### src/rtl/mem_access_pkg.sv
// Shared opcodes, FSM states, access sizes and lane helpers for the MEM-stage
// load/store unit.
package mem_access_pkg;

    localparam int unsigned MEM_WORDS_DEFAULT = 512;

    localparam logic [3:0] OP_LB  = 4'b0000;
    localparam logic [3:0] OP_LH  = 4'b0001;
    localparam logic [3:0] OP_LW  = 4'b0011;
    localparam logic [3:0] OP_LBU = 4'b0100;
    localparam logic [3:0] OP_LHU = 4'b0101;
    localparam logic [3:0] OP_SB  = 4'b1000;
    localparam logic [3:0] OP_SH  = 4'b1001;
    localparam logic [3:0] OP_SW  = 4'b1011;

    // Big-endian lane offsets: byte offset 0 is the most significant byte
    localparam logic [1:0] OFF_BYTE0 = 2'd0;
    localparam logic [1:0] OFF_BYTE3 = 2'd3;
    localparam logic [4:0] HALF_HI_SHIFT = 5'd16;
    localparam logic [4:0] HALF_LO_SHIFT = 5'd0;

    typedef enum logic [2:0] {
        ST_IDLE,
        ST_LOAD,
        ST_RMW_RD,
        ST_WRITE,
        ST_RESP
    } state_e;

    typedef enum logic [1:0] {
        SZ_BYTE = 2'b00,
        SZ_HALF = 2'b01,
        SZ_WORD = 2'b11
    } size_e;

    function automatic logic op_legal(input logic [3:0] op);
        case (op)
            OP_LB, OP_LH, OP_LW, OP_LBU, OP_LHU,
            OP_SB, OP_SH, OP_SW: op_legal = 1'b1;
            default:             op_legal = 1'b0;
        endcase
    endfunction

    function automatic size_e op_size(input logic [3:0] op);
        case (op[1:0])
            2'b00:   op_size = SZ_BYTE;
            2'b01:   op_size = SZ_HALF;
            default: op_size = SZ_WORD;
        endcase
    endfunction

    // Bit position of a byte lane's LSB: (3 - offset) * 8
    function automatic logic [4:0] byte_shift(input logic [1:0] off);
        byte_shift = {~off, 3'b000};
    endfunction

    function automatic logic [4:0] half_shift(input logic [1:0] off);
        half_shift = off[1] ? HALF_LO_SHIFT : HALF_HI_SHIFT;
    endfunction

endpackage

### src/rtl/byte_lane_align.sv
// Combinational lane extraction/extension for loads and lane merge for
// read-modify-write stores on a big-endian word.
module byte_lane_align
    import mem_access_pkg::*;
(
    input  logic [31:0] word_i,
    input  logic [1:0]  offset_i,
    input  logic [1:0]  size_i,
    input  logic        unsigned_i,
    input  logic [15:0] store_data_i,
    output logic [31:0] ext_data_c_o,
    output logic [31:0] merged_c_o
);

    logic [4:0]  shift;
    logic [31:0] mask;
    logic [7:0]  lane_b;
    logic [15:0] lane_h;

    always_comb begin
        shift        = 5'd0;
        mask         = 32'hFFFF_FFFF;
        lane_b       = 8'h00;
        lane_h       = 16'h0000;
        ext_data_c_o = word_i;
        merged_c_o   = word_i;
        case (size_i)
            SZ_BYTE: begin
                shift        = byte_shift(offset_i);
                mask         = 32'h0000_00FF << shift;
                lane_b       = 8'(word_i >> shift);
                ext_data_c_o = unsigned_i ? {24'h0, lane_b} : {{24{lane_b[7]}}, lane_b};
                merged_c_o   = (word_i & ~mask) | (32'(store_data_i[7:0]) << shift);
            end
            SZ_HALF: begin
                shift        = half_shift(offset_i);
                mask         = 32'h0000_FFFF << shift;
                lane_h       = 16'(word_i >> shift);
                ext_data_c_o = unsigned_i ? {16'h0, lane_h} : {{16{lane_h[15]}}, lane_h};
                merged_c_o   = (word_i & ~mask) | (32'(store_data_i) << shift);
            end
            default: begin
                ext_data_c_o = word_i;
                merged_c_o   = word_i;
            end
        endcase
    end

endmodule

### src/rtl/mem_access_unit.sv
// MEM-stage load/store initiator: drives a word-only data memory and builds
// byte/halfword accesses via lane extraction and read-modify-write.
module mem_access_unit
    import mem_access_pkg::*;
#(
    parameter int unsigned MEM_WORDS = MEM_WORDS_DEFAULT
) (
    input  logic        CLK,
    input  logic        RESET,
    input  logic        Req_Valid,
    output logic        Req_Ready,
    input  logic [3:0]  Op,
    input  logic [31:0] Address,
    input  logic [31:0] Store_Data,
    output logic        Resp_Valid,
    output logic        Resp_Error,
    output logic [31:0] Load_Data,
    output logic [31:0] Mem_Address,
    output logic [31:0] Mem_Write_Data,
    output logic        Mem_MemWrite,
    output logic        Mem_MemRead,
    input  logic [31:0] Mem_Read_data
);

    localparam logic [31:0] ADDR_LIMIT = 32'(4 * MEM_WORDS);

    state_e      state_q;
    size_e       size_q;
    logic        uns_q;
    logic [1:0]  off_q;
    logic [15:0] st_data_q;
    logic        req_ready_q;
    logic        resp_valid_q;
    logic        resp_error_q;
    logic        mem_read_q;
    logic        mem_write_q;
    logic [31:0] load_data_q;
    logic [31:0] mem_addr_q;
    logic [31:0] mem_wdata_q;

    size_e       size_d;
    logic        err_d;
    logic [31:0] ext_data;
    logic [31:0] merged_data;

    // Request decode and the alignment/range/opcode checks done at acceptance
    always_comb begin
        size_d = op_size(Op);
        err_d  = !op_legal(Op)
               || (Address >= ADDR_LIMIT)
               || ((size_d == SZ_HALF) && Address[0])
               || ((size_d == SZ_WORD) && (Address[1:0] != 2'b00));
    end

    byte_lane_align u_align (
        .word_i       (Mem_Read_data),
        .offset_i     (off_q),
        .size_i       (size_q),
        .unsigned_i   (uns_q),
        .store_data_i (st_data_q),
        .ext_data_c_o (ext_data),
        .merged_c_o   (merged_data)
    );

    always_ff @(posedge CLK or posedge RESET) begin
        if (RESET) begin
            state_q      <= ST_IDLE;
            size_q       <= SZ_BYTE;
            uns_q        <= 1'b0;
            off_q        <= 2'b00;
            st_data_q    <= 16'h0000;
            req_ready_q  <= 1'b1;
            resp_valid_q <= 1'b0;
            resp_error_q <= 1'b0;
            mem_read_q   <= 1'b0;
            mem_write_q  <= 1'b0;
            load_data_q  <= 32'h0;
            mem_addr_q   <= 32'h0;
            mem_wdata_q  <= 32'h0;
        end else begin
            resp_valid_q <= 1'b0;
            resp_error_q <= 1'b0;
            case (state_q)
                ST_IDLE: begin
                    if (Req_Valid) begin
                        size_q      <= size_d;
                        uns_q       <= Op[2];
                        off_q       <= Address[1:0];
                        st_data_q   <= Store_Data[15:0];
                        req_ready_q <= 1'b0;
                        if (err_d) begin
                            state_q      <= ST_RESP;
                            resp_valid_q <= 1'b1;
                            resp_error_q <= 1'b1;
                        end else begin
                            mem_addr_q <= {Address[31:2], 2'b00};
                            if (!Op[3]) begin
                                state_q    <= ST_LOAD;
                                mem_read_q <= 1'b1;
                            end else if (size_d == SZ_WORD) begin
                                state_q     <= ST_WRITE;
                                mem_write_q <= 1'b1;
                                mem_wdata_q <= Store_Data;
                            end else begin
                                state_q    <= ST_RMW_RD;
                                mem_read_q <= 1'b1;
                            end
                        end
                    end
                end
                ST_LOAD: begin
                    load_data_q  <= ext_data;
                    mem_read_q   <= 1'b0;
                    mem_addr_q   <= 32'h0;
                    state_q      <= ST_RESP;
                    resp_valid_q <= 1'b1;
                end
                ST_RMW_RD: begin
                    mem_wdata_q <= merged_data;
                    mem_read_q  <= 1'b0;
                    mem_write_q <= 1'b1;
                    state_q     <= ST_WRITE;
                end
                ST_WRITE: begin
                    mem_write_q  <= 1'b0;
                    mem_addr_q   <= 32'h0;
                    state_q      <= ST_RESP;
                    resp_valid_q <= 1'b1;
                end
                ST_RESP: begin
                    state_q     <= ST_IDLE;
                    req_ready_q <= 1'b1;
                end
                default: begin
                    state_q     <= ST_IDLE;
                    req_ready_q <= 1'b1;
                    mem_read_q  <= 1'b0;
                    mem_write_q <= 1'b0;
                    mem_addr_q  <= 32'h0;
                end
            endcase
        end
    end

    assign Req_Ready      = req_ready_q;
    assign Resp_Valid     = resp_valid_q;
    assign Resp_Error     = resp_error_q;
    assign Load_Data      = load_data_q;
    assign Mem_Address    = mem_addr_q;
    assign Mem_Write_Data = mem_wdata_q;
    assign Mem_MemWrite   = mem_write_q;
    assign Mem_MemRead    = mem_read_q;

endmodule

### config.mk
export PLATFORM = ihp-sg13g2
export DESIGN_NAME = mem_access_unit
export DESIGN_NICKNAME = d
export VERILOG_FILES = /design/src/rtl/mem_access_pkg.sv /design/src/rtl/byte_lane_align.sv /design/src/rtl/mem_access_unit.sv
export SDC_FILE = /design/constraint.sdc
export NUM_CORES = 1
export LEC_CHECK = 0
export ABC_CLOCK_PERIOD_IN_PS = 6400
export BUFFER_PORTS_ARGS = -buffer_cell sg13g2_buf_2
export CORE_MARGIN = 30
export CORE_UTILIZATION = 58
export DETAILED_ROUTE_END_ITERATION = 7
export GPL_TIMING_DRIVEN = 1
export PLACE_DENSITY_LB_ADDON = 0.25
export SLEW_MARGIN = 20
export SYNTH_ARGS = -nofsm -noshare
export SYNTH_HDL_FRONTEND = slang
export SYNTH_SLANG_ARGS = --single-unit
### constraint.sdc
create_clock -name CLK -period 6.4 [get_ports CLK]
set_input_delay 1.92 -clock CLK [delete_from_list [all_inputs] [get_ports CLK]]
set_output_delay 1.92 -clock CLK [all_outputs]
set_load 0.02 [all_outputs]
==> impl_results.md <==
- CTS tree: done
- Post-CTS Setup Bufs: 0
- Avg WL per Cell: 33.3 um
- Vias in the first global route: 6,165
- CP max FO: 8
- Max Root-Sink Buffers: 3
- Top post-synthesis cells by area: dfrbpq_1, mux2_1, o21ai_1
- Die ar.: 0.0411 mm^2
- CTS Buf Count: 49
- Ports: 204
- Arrival @ worst endpoint: 3190 ps
- Worst rel slew slack: 87.1%
- Final setup vio count: 0
- WL final: 32,100 um
- First-pass GRT wire length: 46,900 um
- Setup crit start kind: input pin
- # fillers: 850
- R2R cell count: 10
- Yosys warnings: 1
- Ratio of cells with drive above 1 in the final layout: 26.9%
- Cell area power density: 152 mW/mm^2
- Worst path bufs/invs: 3
- Critical Path End Type: flop
- Well tap count: 0
- Mapped Cells: 692
- WHS Endpoint: Mem_Address[30]
- CP max-delay cell: and3_1
- Drt first pass iters: 5
- Cell depth of the worst setup path: 8
- Horiz. Die Dim: 203 um
- Max Cap Viol: 0
- Seq cells post-synth: 123
- Site Rows: 37
- Leak: 424 nW
- Critical-path cell list: buf_2 -> nor4_2 -> and4_1 -> and3_1 -> a221oi_1 -> buf_1 -> buf_1 -> and2_1
- Crit Path Class: input pin to flop
- Syn avg cell area: 17.1 um^2
- Reg2reg start: state_q[0]
- DRT iter0 DRCs: 425
- Layout Nets: 1,065
- GR Overflow Total: 0
- Pins over their fanout limit: 1
- Reg2reg setup slack: 4660 ps
- DRC Markers: 0
- Worst endpoint required time: 6640 ps
- # H-tree levels: 5
- Hold_buf cts: 0
- Largest area contributor in the netlist: dfrbpq_1
- Root buffer cell: buf_8
- Slowest stage delay, CP: 230 ps
- Min-delay src: Mem_Address[30]
- R2r endpoint: Mem_Write_Data[0]
- Failing checks: max-fanout violations
- Initial core utilization: 59.5%
- Clock slew at reported path FFs: 20 ps
- Unrepaired setup endpoints after global routing: false
- Layout area overhead: 27.4%
- Most frequent cells in the layout: buf_2, dfrbpq_1, buf_1, o21ai_1, inv_1
- Final core utilization: 75.8%
- Number of nets with antenna violations after routing: 0
- Die Span Y: 203 um
- Sequential area share after synthesis: 51.0%
- Post-route clock period utilization: 46.1%
- Initial antenna violation count: 0
- Clk sinks: 123
- Total global-route track usage: 10.1%
- Clock Latency Late Sink: 360 ps
- Final Hold Viols: 0
- Clock skew: 4.65 ps
- Crit-path leading delay family: simple AND/OR/NAND/NOR gates
- Fmax: 339 MHz
- Placer Congestion: 0.604
- Core box area: 0.0199 mm^2
- HPWL Detailed: 26,000 um
- Ant diodes: 0
- Largest net degree at the start of global routing: 17
- Post_cts resized: 0
- Critical Path Most Common Cell: buf_1
- Status: finished, violations left
- Worst-Margin Slew: 324 ps
- Worst hold path type: flop to flop
- Synth Cell Area: 0.0118 mm^2
- Vias/cell: 6.44
- Leading cell type in the layout, fill and taps excluded: buf_2
- WHS Path Cells: 1
- Synth top area share: 51.0%
- Tmin final: 2950 ps
- Max VDD drop: 2390 uV
- DR vias: 6,216
- Final Total Pwr: 0.00229 W
- Max Slew Vio Count: 0
- Final TNS setup: 0 ps
- Synth unique cells: 32
- Number of port buffers: 201
[cells in the mapped netlist (all sizes together)]
cell and count:
buf 61, a21o 18, nor4 13, mux2 46, nor3 11, or2 13
and2 52, a221oi 6, and3 12, a21oi 7, nor2b 14, nand4 9
and4 2, nor2 33, nand2b 6, inv 53, nand3 41, a22oi 52
tielo 1, mux4 1, o21ai 71, nand2 38, dfrbpq 123, nand3b 9
[power by group]
group | internal [W] | total (W) | switching (W)
registers | 0.00105 | 0.00106 | 0.0000161
clock network | 0.000741 | 0.00104 | 0.000295
logic | 0.0000833 | 0.000189 | 0.000106
[stage by stage]
stage	worst slack [ps]	hold WS (ps)	std cells	area (um^2)
CTS	3460	272	965	15100
global placement	3130	263	911	13500
finish	3450	270	965	15100
global route	3340	289	965	15100
detailed placement	3080	264	911	13500
floorplan	2170	303	693	11800
[how the worst max path moves through the flow]
| stage | start | endpoint | slack (ps) |
|---|---|---|---|
| 2_1_floorplan | RESET | Load_Data[0] | 2170 |
| 3_3_place_gp | Address[0] | Mem_Address[19] | 3130 |
| 3_5_place_dp | Address[29] | Mem_Address[13] | 3080 |
| 4_1_cts | Address[29] | Mem_Address[31] | 3460 |
| 5_1_grt | Address[0] | Mem_Address[31] | 3340 |
| 6_report | Address[29] | Mem_Address[17] | 3450 |
[cell type report]
cell class	count	area, um^2	area share (%)
clock inverters	5	27.2	0.181
repair buffers	279	2390	15.9
multi-input cells	454	4810	31.9
clock buffers	49	1500	9.99
inverters	53	288	1.92
flip-flops and latches	123	6030	40.0
tie cells	2	14.5	0.0964
[sequential cells by signal, indices dropped and copies added, names as in the netlist]
signal and flops:
uns_q 1, Mem_Write_Data 32, Load_Data 32, Resp_Valid 1
Resp_Error 1, Req_Ready 1, Mem_MemRead 1, Mem_MemWrite 1
st_data_q 16, off_q 2, size_q 2, Mem_Address 30
state_q 3
[worst register-to-register path, stage delays in order, from the launching register on]
cell and delay [ps]:
dfrbpq_1 220, buf_1 200, nor2_1 120, nand2_1 80, buf_1 170, buf_1 170, buf_1 180, buf_1 200
and2_1 130, a22oi_1 80, o21ai_1 60
[cell families (layout without fill, tap and decap cells)]
| group | Yosys count | count (layout) | share of synthesized area [%] |
|---|---|---|---|
| flops | 123 | 123 | 51.0 |
| buf+inv | 114 | 386 | 8.30 |
| compound gates | 154 | 154 | 13.5 |
| other cells | 1 | 2 | 0.0614 |
| simple gates | 253 | 253 | 19.8 |
| mux | 47 | 47 | 7.38 |
[per-layer routing]
metal	global-route usage (%)	wire length [um]	up-vias
Metal1	-	-	3038
Metal2	25.7	16600	2907
Metal3	15.5	13900	269
Metal4	0.0949	1530	2
Metal5	0	3	-
Note: power is estimated with default switching activity, not from simulation.
